===== config.mk =====
export PLATFORM = ihp-sg13g2
export DESIGN_NAME = irq_controller
export DESIGN_NICKNAME = d
export VERILOG_FILES = /design/src/rtl/irq_controller.sv
export SDC_FILE = /design/constraint.sdc
export NUM_CORES = 1
export LEC_CHECK = 0
export ABC_AREA = 1
export BUFFER_PORTS_ARGS = -buffer_cell sg13g2_buf_2
export CAP_MARGIN = 5
export CORE_UTILIZATION = 56
export DETAILED_ROUTE_END_ITERATION = 6
export PLACE_DENSITY = 0.85
export SYNTH_ARGS = -nofsm -noshare
export SYNTH_HDL_FRONTEND = slang
export SYNTH_SLANG_ARGS = --single-unit

===== constraint.sdc =====
create_clock -name clk_i -period 3.5 [get_ports clk_i]
set_input_delay 0.7 -clock clk_i [delete_from_list [all_inputs] [get_ports clk_i]]
set_output_delay 0.7 -clock clk_i [all_outputs]
set_load 0.02 [all_outputs]

===== src/rtl/irq_controller.sv =====
// Core-side interrupt responder: latches edge events, masks, and picks the lowest
// eligible line by fixed priority, then holds the request until the handler returns.
module irq_controller #(
    parameter int                 NUM_IRQ   = 16,
    parameter logic [NUM_IRQ-1:0] EDGE_MASK = '1
) (
    input  logic                       clk_i,
    input  logic                       rst_i,
    input  logic [NUM_IRQ-1:0]         irq_lines_i,
    input  logic [NUM_IRQ-1:0]         irq_mask_i,
    input  logic                       irq_ret_i,
    input  logic                       clear_overrun_i,
    output logic                       irq_req_o,
    output logic [$clog2(NUM_IRQ)-1:0] irq_cause_o,
    output logic [NUM_IRQ-1:0]         irq_pending_o,
    output logic [NUM_IRQ-1:0]         irq_overrun_o,
    output logic                       state_o
);
    localparam int CW = $clog2(NUM_IRQ);

    // Handshake: irq_req_o rises when a line is taken into service and stays high
    // until the core pulses irq_ret_i for one cycle; irq_cause_o is stable meanwhile.
    typedef enum logic {
        IDLE    = 1'b0,
        SERVICE = 1'b1
    } state_t;

    state_t               state_q, state_d;
    logic                 req_q, req_d;
    logic [CW-1:0]        cause_q, cause_d;
    logic [NUM_IRQ-1:0]   prev_q;
    logic [NUM_IRQ-1:0]   pending_q, pending_d;
    logic [NUM_IRQ-1:0]   overrun_q, overrun_d;
    logic [NUM_IRQ-1:0]   rise;
    logic [NUM_IRQ-1:0]   eff_pending;
    logic [NUM_IRQ-1:0]   eligible;
    logic [NUM_IRQ-1:0]   ret_clear;
    logic [CW-1:0]        winner;
    logic                 ret_fire;

    assign rise        = irq_lines_i & ~prev_q;
    // Level lines bypass storage and follow the raw input.
    assign eff_pending = (pending_q & EDGE_MASK) | (irq_lines_i & ~EDGE_MASK);
    assign eligible    = eff_pending & irq_mask_i;
    assign ret_fire    = (state_q == SERVICE) && irq_ret_i;

    always_comb begin
        winner = '0;
        for (int i = NUM_IRQ - 1; i >= 0; i--) begin
            if (eligible[i]) winner = CW'(i);
        end
    end

    always_comb begin
        ret_clear = '0;
        for (int i = 0; i < NUM_IRQ; i++) begin
            ret_clear[i] = ret_fire && (cause_q == CW'(i)) && EDGE_MASK[i];
        end
    end

    // A rise coinciding with the return re-latches the line without flagging overrun.
    assign pending_d = ((pending_q & ~ret_clear) | rise) & EDGE_MASK;
    assign overrun_d = (overrun_q & ~{NUM_IRQ{clear_overrun_i}})
                     | (rise & pending_q & ~ret_clear & EDGE_MASK);

    always_comb begin
        state_d = state_q;
        req_d   = req_q;
        cause_d = cause_q;
        case (state_q)
            IDLE: begin
                if (|eligible) begin
                    state_d = SERVICE;
                    req_d   = 1'b1;
                    cause_d = winner;
                end
            end
            SERVICE: begin
                if (irq_ret_i) begin
                    state_d = IDLE;
                    req_d   = 1'b0;
                end
            end
            default: state_d = IDLE;
        endcase
    end

    always_ff @(posedge clk_i or posedge rst_i) begin
        if (rst_i) begin
            state_q   <= IDLE;
            req_q     <= 1'b0;
            cause_q   <= '0;
            prev_q    <= '0;
            pending_q <= '0;
            overrun_q <= '0;
        end else begin
            state_q   <= state_d;
            req_q     <= req_d;
            cause_q   <= cause_d;
            prev_q    <= irq_lines_i;
            pending_q <= pending_d;
            overrun_q <= overrun_d;
        end
    end

    assign irq_req_o     = req_q;
    assign irq_cause_o   = cause_q;
    assign irq_pending_o = eff_pending;
    assign irq_overrun_o = overrun_q;
    assign state_o       = state_q;
endmodule

# [After elaboration in Yosys (flattened, before gate mapping)]
# Index checks and enable logic that the tools add are counted.
# Widths: inputs -> output; s select.
[op_classes] multipliers=0 eq_ne=17 add_sub_neg=0 n_bitwise=12 div=0 reduce_logical=21 magnitude_cmp=0 n_shift=0 muxes=22
[op_table] op="$and 16x16->16" n=6
[op_table] op="$mux 4" n=16
[op_table] op="$not 16->16" n=3
[op_table] op="$eq 4x4->1 const B" n=8
[op_table] op="$or 16x16->16" n=2
[op_table] op="$logic_and 1x1->1" n=17
[op_table] op="$eq 4x3->1 const B" n=4
[op_table] op="$reduce_or 16->1" n=1
[op_table] op="$eq 4x2->1 const B" n=2
[op_table] op="$eq 4x1->1 const B" n=1
[op_table] op="$logic_not 4->1" n=1
[op_table] op="$mux 1" n=4
[op_table] op="$ne 2x2->1 const B" n=2
[op_table] op="$pmux 1 s2" n=2
[op_table] op="$reduce_and 2->1" n=2
[op_table] op="$not 1->1" n=1
[totals] mem_count=0 out_inout_bits=38 latchBits=0 mem_bits_rw=0 wordCells=78 input_bits=36 ff_bits=54 rom_bits=0

# [Depth between registers and ports, before layout]
# Gate-level depths: netlist of the first run.
[logic_depth] depth_word=17 depth_mapped=18 ltp_nobuf=18

# [Worst setup path before layout of the first run]
# No wires, ideal clock.
[synth_timing] kind="input port to flip-flop" start="in irq_mask_i[15]" end="reg cause_q[0] (netlist: irq_cause_o[0])" stages=18 arrival_time_ns=1.348 setup_time_ns=0.117 setup_slack_ns=2.035 path_buffers=0 cell_sequence="nand2_2 > inv_2 > nand2_2 > nand2_2 > nand2_2 > nand2_2 > nand2_2 > nand2_2 > nand2_2 > nand2_2 > nand2_2 > nand2_2 > nand2_2 > nand2_2 > nand2_2 > nand2_2 > nand2_2 > nand2_2"
[synth_between] elab_chain_len=17 word_cells_on_any_way=19
[synth_lines] item="from (decl)" line="10" text="input logic [NUM_IRQ-1:0] irq_mask_i,"
[synth_lines] item="$and 16x16->16 (*)" line="44" text="assign eligible = eff_pending & irq_mask_i;"
[synth_lines] item="$mux 4 (16 in series)" line="50" text="if (eligible[i]) winner = CW'(i);"
[synth_lines] item="to (signal assigned)" line="99" text="cause_q <= cause_d;"
[synth_lines] item="to (decl)" line="30" text="logic [CW-1:0] cause_q, cause_d;"
# Mark *: on every way between the ends. The rest lies on a longest branch, timed or not.
# A chain may end at the register's enable or synchronous reset.

==> results.yml, run 1 <==
run_status:
  status: "finished, final reports clean"
yosys:
  syn_nets: 298
  ys_seq_elements: 54
  synth_cell_types: 17
  ys_warn_count: 1
  synth_cells: 262
  syn_area_per_cell_um2: 16.7
  synth_area_um2: 4380
  seq_area_frac_synth_pct: 60.4
die:
  io_pins: 74
  initial_utilization_pct: 57.3
  dieArea_um2: 15200
  fp.dieH_um: 123
  core-area_um2: 7640
  rows: 23
  nWellTaps: 0
  die_x_um: 123
clock_tree:
  path_clk_slew_ns: 0.05
  htreeDepth: 3
  clock_latency_ns: 0.23
  cts_buffer_depth: 2
  cts.sinks: 54
  cts_tree: "built"
  cts-root-buf: "buf_4"
  postCtsSetupBuffers: 0
  hold_buffers: 0
  cts_made_buffers: 9
  cts_resized: 0
worst_setup_path:
  crit_top_cell: "buf_1"
  required_ns: 3.56
  cp-end-kind: "asynchronous set/reset pin"
  path_class: "input port to asynchronous set/reset pin"
  arrival_ns: 1.49
  slowest_delay_ns: 0.24
  crit_slowest_cell: "buf_1"
  path_cells: "buf_2 > inv_1 > buf_1 > buf_1 > buf_1"
  crit_fanout: 8
  cp-start-kind: "input port"
place:
  dp_hpwl_mm: 6.94
  gp_congestion: 0.524
  numPortBuffers: 73
  post-place-ws_ns: 1.81
route:
  viasPerCell: 5.40
  ant_nets: 0
  firstDrtPassIters: 4
  drtIter0Drc: 93
  routed_wl_mm: 8.33
  via_count: 1910
  drt-wirelength-per-cell_um: 23.5
  remaining_drc_errors: 0
global_routing:
  grt_usage_pct: 7.79
  gr-usage-metal3_pct: 11.1
  grtUsagemetal2_pct: 21.4
  grt_max_degree: 9
  grt_pass1_wl_mm: 13.1
  grt_antenna_before_repair: 0
  grt_use_metal4_pct: 0
  grt_overflow: 0
  gr-max-usage-layer: "Metal2"
  grt_pass1_vias: 2003
sta:
  grt_setup_unrepaired: "no"
  setup_tns_ns: 0
  max_freq_mhz: 696
  maxSlewHeadroom_pct: 91.4
  finalCriticalPeriod_ns: 1.44
  setup_viol: 0
  min_period_over_period_pct: 41.1
  skew_ns: 0.00460
  drv_fanout: 0
  worstMarginPinSlew_ns: 0.215
  finalMaxSlewViolations: 0
  finalHoldViolCount: 0
  timing.final.ws_setup_ns: 2.06
power:
  ir_drop_mv: 4.83
  p_leak_nw: 180
  power_density_nw_per_um2: 302
cells_and_area:
  area_growth_pct: 19.7
  layout.nets: 390
  most-common-layout-cells: "buf_2 (73), inv_1 (67), dfrbpq_1 (54)"
  num_antenna_cells: 0
  final_common_cell: "buf_2"
  fill_cells: 374
  drive_gt1_share_pct: 32.8
worst_hold_path:
  worst_hold_path_type: "register to register"
flow_run:
  maxCapViolCount: 0
stage by stage:
| step | instances | util (%) | area (µm²) | hold WS, ns | power, mW |
|---|---|---|---|---|---|
| finish | 354 | 68.6 | 5240 | 0.291 | 1.58 |
| global route | 354 | 68.6 | 5240 | 0.310 | 1.66 |
| CTS | 354 | 68.6 | 5240 | 0.295 | 1.60 |
| detailed placement | 343 | 66.7 | 5100 | 0.282 | 1.38 |
| global placement | 343 | 66.7 | 5100 | 0.277 | 1.36 |
| floorplan | 262 | - | 4380 | 0.298 | 1.23 |
Yosys cell counts:
library cell | instances | share of area (%)
a21o_1 | 17 | 4.9
a21oi_1 | 10 | 2.1
a22oi_1 | 1 | 0.25
and3_1 | 1 | 0.29
buf_1 | 2 | 0.33
dfrbpq_1 | 54 | 60
inv_1 | 65 | 8.1
inv_2 | 1 | 0.17
inv_8 | 1 | 0.41
nand2_1 | 18 | 3.0
nand2_2 | 32 | 8.0
nand2b_1 | 2 | 0.41
nand3_1 | 17 | 3.5
nand4_1 | 1 | 0.25
nor2_1 | 10 | 1.7
nor2b_1 | 1 | 0.21
o21ai_1 | 29 | 6.0
area by class of cell:
| cell class | count | area (µm²) | area share (%) |
|---|---|---|---|
| clock buffer | 9 | 131 | 2.49 |
| clock inverter | 2 | 10.9 | 0.208 |
| inverter | 67 | 379 | 7.24 |
| multi-input combinational | 139 | 1340 | 25.5 |
| sequential | 54 | 2650 | 50.5 |
| timing repair buffer | 83 | 735 | 14.0 |
sequential cells by signal (all words and copies together) (netlist names):
| register | count |
|---|---|
| irq_overrun_o | 16 |
| irq_pending_o | 16 |
| prev_q | 16 |
| irq_cause_o | 4 |
| irq_req_o | 1 |
| state_o | 1 |
worst max-delay path: cells and delay by family:
kind | cells | cell delay, ns
buf+inv | 5 | 0.80
power breakdown:
part	total, mW	internal, mW	switching (mW)
sequential	0.994	0.943	0.0514
combinational	0.369	0.136	0.233
clock	0.220	0.0965	0.123
final timing paths:
kind,start,to,slack [ns],cells after the start
worst max-delay path,rst_i,irq_overrun_o[9],2.06,5
worst min-delay path,irq_overrun_o[3],irq_overrun_o[3],0.29,2
worst max register to register,irq_pending_o[15],irq_cause_o[0],2.43,18
worst min register to register,irq_overrun_o[3],irq_overrun_o[3],0.29,2
max in group clk_i,irq_mask_i[15],irq_cause_o[0],2.15,19
min in group asynchronous,rst_i,prev_q[4],0.72,2
kinds of logic (layout without fill, tap and decap cells):
| logic type | after synthesis | count (layout) | share of synthesized area [%] |
|---|---|---|---|
| compound gates | 57 | 57 | 13.3 |
| flops | 54 | 54 | 60.4 |
| buf+inv | 69 | 161 | 9.00 |
| simple gates | 82 | 82 | 17.3 |
metal layers:
metal | up-vias | wire [µm] | part of all wire [%]
Metal5 | - | 18 | 0.22
Metal4 | 3 | 200 | 2.4
Metal3 | 42 | 3330 | 40
Metal2 | 826 | 4780 | 57
Metal1 | 1039 | - | -
Power figures use the tool's default switching activity.
==> run 2, diff against run 1 <==
- CORE_UTILIZATION: 56 -> 52
- PLACE_DENSITY: 0.85 -> 0.8
- clock period: 3.5 -> 1.5 ns (I/O delays scaled with it)
==> results.yml, run 2 (synthesis results as in run 1) <==
run_status:
  status: "finished, final reports clean"
route:
  routed_wl_mm: 8.28
  firstDrtPassIters: 4
  via_count: 1900
  drt-wirelength-per-cell_um: 23.3
  ant_nets: 0
  remaining_drc_errors: 0
  drtIter0Drc: 97
  viasPerCell: 5.35
power:
  power_density_nw_per_um2: 701
  p_leak_nw: 194
  total_power_mw: 3.69
  ir_drop_mv: 16.0
sta:
  min_period_over_period_pct: 70.3
  setup_viol: 0
  worstMarginPinSlew_ns: 0.221
  finalHoldViolCount: 0
  finalCriticalPeriod_ns: 1.05
  maxSlewHeadroom_pct: 91.2
  timing.final.ws_setup_ns: 0.446
  max_freq_mhz: 949
  finalMaxSlewViolations: 0
  skew_ns: 0.00332
  setup_tns_ns: 0
  grt_setup_unrepaired: "no"
  drv_fanout: 0
worst_hold_path:
  holdPathEnd: "prev_q[1]"
  worstHoldStart: "irq_lines_i[1]"
  worst_hold_path_type: "input port to register"
  holdPathStages: 1
worst_setup_path:
  crit_start: "irq_pending_o[15]"
  required_ns: 1.62
  path_class: "register to register"
  arrival_ns: 1.17
  crit_top_cell: "nand2_2"
  crit_fanout: 3
  path_cells: "nand2_2 > inv_2 > nand2_2 > nand2_2 > nand2_2 > nand2_2 > nand2_2 > nand2_2 > nand2_2 > nand2_2 > nand2_2 > nand2_2 > nand2_2 > nand2_2 > nand2_2 > nand2_2 > nand2_2 > nand2_2"
  reg2reg_slack_ns: 0.45
  crit-reg2reg-launch: "irq_pending_o[15]"
  crit_slowest_cell: "dfrbpq_1"
  slowest_delay_ns: 0.22
  regToRegEndpoint: "irq_cause_o[0]"
  cp-start-kind: "register"
  cp-end-kind: "register"
  worst_r2r_path_depth: 18
die:
  initial_utilization_pct: 55.2
  fp.dieH_um: 127
  io_pins: 74
  rows: 23
  die_x_um: 127
  nWellTaps: 0
  dieArea_um2: 16100
  core-area_um2: 7930
cells_and_area:
  num_antenna_cells: 0
  area_growth_pct: 20.3
  fill_cells: 425
  layout.nets: 391
  most-common-layout-cells: "buf_2 (75), inv_1 (67), dfrbpq_1 (54)"
  finalInstanceArea_um2: 5270
  final_common_cell: "buf_2"
  drive_gt1_share_pct: 33.5
  instances_no_fill: 355
clock_tree:
  clock_latency_ns: 0.23
  path_clk_slew_ns: 0.05
  cts_buffer_depth: 2
  cts-root-buf: "buf_4"
  cts.sinks: 54
  hold_buffers: 0
  postCtsSetupBuffers: 0
  cts_made_buffers: 9
  cts_resized: 0
  htreeDepth: 3
  cts_tree: "built"
global_routing:
  grt_pass1_vias: 2023
  grt_overflow: 0
  grt_max_degree: 9
  grt_pass1_wl_mm: 13.0
  grt_antenna_before_repair: 0
  grt_usage_pct: 7.54
place:
  numPortBuffers: 73
  post-place-ws_ns: 0.323
  placed_cells: 344
  place_area_um2: 5120
  dp_hpwl_mm: 6.80
  gp_congestion: 0.541
flow_run:
  maxCapViolCount: 0
-- run 2: cell types whose count changed in the layout (fill, tap and decap cells not counted) --
| cell | before | now |
|---|---|---|
| buf_8 | 0 | 1 |
| buf_2 | 73 | 75 |
| buf_1 | 10 | 8 |
-- run 2: worst max-delay path by stage --
stage                           to  cells after the start
floorplan           irq_cause_o[0]                      1
global placement    irq_cause_o[0]                     19
detailed placement  irq_cause_o[0]                     19
CTS                 irq_cause_o[0]                     18
global route        irq_cause_o[0]                     18
finish              irq_cause_o[0]                     18
-- run 2: area by class of cell --
cell class | count | area, µm² | area share [%]
Clock inverter | 2 | 10.9 | 0.207
Clock buffer | 9 | 131 | 2.48
Multi-Input combinational cell | 139 | 1340 | 25.4
Sequential cell | 54 | 2650 | 50.2
Inverter | 67 | 379 | 7.20
Timing Repair Buffer | 84 | 762 | 14.5
-- run 2: layer usage --
| layer | global-route usage, % | vias up | wire length, µm |
|---|---|---|---|
| Metal5 | 0 | - | 0 |
| Metal4 | 0 | 0 | 129 |
| Metal3 | 10.8 | 22 | 3450 |
| Metal2 | 20.5 | 841 | 4700 |
| Metal1 | - | 1037 | - |
-- run 2: stage by stage --
stage	hold WS, ns	utilization [%]
6_report	0.164	66.4
5_1_grt	0.130	66.4
4_1_cts	0.151	66.4
3_5_place_dp	0.282	64.6
3_3_place_gp	0.279	64.6
2_1_floorplan	0.298	-
-- run 2: power by group --
group          total (mW)  internal, mW  switching [mW]
Sequential           2.31          2.20           0.113
Combinational       0.863         0.322           0.541
Clock               0.516         0.225           0.291
Total                3.69          2.75           0.945
-- run 2: worst max-delay path, delay by kind of cell, from the launching register on --
family                 cells  cell delay, ns
flip-flops                 1            0.22
AND/OR/NAND/NOR           17            0.65
buffers and inverters      1            0.03
==> run 3, diff against run 2 <==
- CORE_UTILIZATION: 52 -> 47
- PLACE_DENSITY: 0.8 -> 0.76
- clock period: 1.5 -> 0.9 ns (I/O delays scaled with it)
==> results.yml, run 3 (synthesis results as in run 1) <==
worst_hold_path:
  worst_hold_path_type: "input port to register"
  worstHoldStart: "irq_lines_i[6]"
sta:
  finalCriticalPeriod_ns: 1.01
  maxSlewHeadroom_pct: 92.4
  finalMaxSlewViolations: 0
  setup_viol: 5
  grt_setup_unrepaired: "yes"
  drv_fanout: 0
  max_freq_mhz: 994
  skew_ns: 0.00670
  hold_ws_ns: 0.0393
  timing.final.ws_setup_ns: -0.106
  min_period_over_period_pct: 112
  finalHoldViolCount: 0
  worstMarginPinSlew_ns: 0.190
power:
  power_density_nw_per_um2: 1130
  p_leak_nw: 239
  ir_drop_mv: 10.9
worst_setup_path:
  arrival_ns: 1.13
  crit-reg2reg-launch: "irq_pending_o[15]"
  crit_family: "simple AND/OR/NAND/NOR gates"
  crit_start: "irq_pending_o[15]"
  required_ns: 1.03
  path_cells: "nand2_2 > buf_1 > nand2_1 > nor2_1 > a21o_1 > nand2_2 > inv_8 > nor2b_1 > nand2_2 > nand2_2"
  reg2reg_slack_ns: -0.11
  slowest_delay_ns: 0.19
  critPathBufInv: 2
  cp.depth: 10
  worst_r2r_path_depth: 10
  regToRegEndpoint: "irq_cause_o[0]"
  crit_slowest_cell: "dfrbpq_2"
  worstSetupEndpoint: "irq_cause_o[0]"
  cp-end-kind: "register"
  crit_fanout: 5
  crit_top_cell: "nand2_2"
  cp-start-kind: "register"
  path_class: "register to register"
global_routing:
  grt_overflow: 0
  grt_pass1_wl_mm: 13.6
  grt_pass1_vias: 2166
  grt_usage_pct: 7.20
  grt_antenna_before_repair: 0
  grt_max_degree: 9
die:
  initial_utilization_pct: 48.2
  io_pins: 74
  die_x_um: 131
  dieArea_um2: 17300
  core-area_um2: 9070
  nWellTaps: 0
  fp.dieH_um: 131
  rows: 25
cells_and_area:
  finalInstanceArea_um2: 5770
  area_growth_pct: 31.9
  num_antenna_cells: 0
  fill_cells: 489
  final_common_cell: "buf_2"
  layout.nets: 439
  most-common-layout-cells: "buf_2 (79), inv_1 (63), buf_1 (53)"
  drive_gt1_share_pct: 38.6
  fin_util_pct: 63.6
clock_tree:
  clock_latency_ns: 0.24
  cts-root-buf: "buf_4"
  hold_buffers: 0
  cts_made_buffers: 9
  htreeDepth: 3
  cts_tree: "built"
  cts_buffer_depth: 2
  cts.sinks: 54
  path_clk_slew_ns: 0.05
flow_run:
  maxCapViolCount: 0
route:
  drtIter0Drc: 110
  ant_nets: 0
  firstDrtPassIters: 4
  remaining_drc_errors: 0
  viasPerCell: 5.02
  drt-wirelength-per-cell_um: 21.6
  wl_metal2_mm: 5.08
  metal4_length_um: 81
  dr_wl_metal3_mm: 3.63
  via_count: 2043
  routed_wl_mm: 8.79
  dr.max_layer_used: "Metal4"
run_status:
  status: "complete, but fails checks"
  violations: "setup timing"
place:
  dp_hpwl_mm: 7.38
  numPortBuffers: 73
  place_area_um2: 5520
  gp_congestion: 0.487
run 3: area by class of cell:
type                            instances  area, µm²  share of cell area (%)
Sequential cell                        54       2670                    46.3
Timing Repair Buffer                  132       1160                    20.1
Clock inverter                          2       10.9                   0.189
Multi-Input combinational cell        139       1380                    24.0
Inverter                               67        386                    6.70
Clock buffer                           13        160                    2.77
run 3: stage by stage:
step / instances / worst slack, ns / total power, mW / TNS [ns]
after floorplan: 262 / -0.0787 / 4.78 / -0.0787
after global placement: 390 / -0.135 / 5.52 / -1.57
after detailed placement: 390 / -0.155 / 5.56 / -1.95
after CTS: 406 / -0.108 / 6.53 / -0.159
after global routing: 407 / -0.201 / 6.86 / -0.830
final: 407 / -0.106 / 6.53 / -0.353
run 3: worst min-delay path by stage:
| stage | cells past startpoint | slack (ns) | endpoint |
|---|---|---|---|
| finish | 1 | 0.04 | prev_q[6] |
| global route | 1 | 0.01 | prev_q[15] |
| CTS | 1 | 0.03 | prev_q[12] |
| detailed placement | 2 | 0.28 | irq_overrun_o[2] |
| global placement | 2 | 0.28 | irq_overrun_o[14] |
| floorplan | 0 | 0.21 | prev_q[0] |
run 3: what timing repair did:
action	in CTS	in global routing
pin swaps	0	4
endpoints found under the setup margin	21	30
resized for setup	9	12
setup buffers	1	1
run 3: power by group:
part | switching, mW | internal [mW] | total, mW
combinational | 1.04 | 0.694 | 1.73
sequential | 0.165 | 3.70 | 3.87
clock | 0.510 | 0.425 | 0.935
run 3: layer usage:
metal   up-vias  global-route usage [%]
Metal2      885                    19.2
Metal5        -                       0
Metal4        0                       0
Metal3       12                    10.7
Metal1     1146                       -
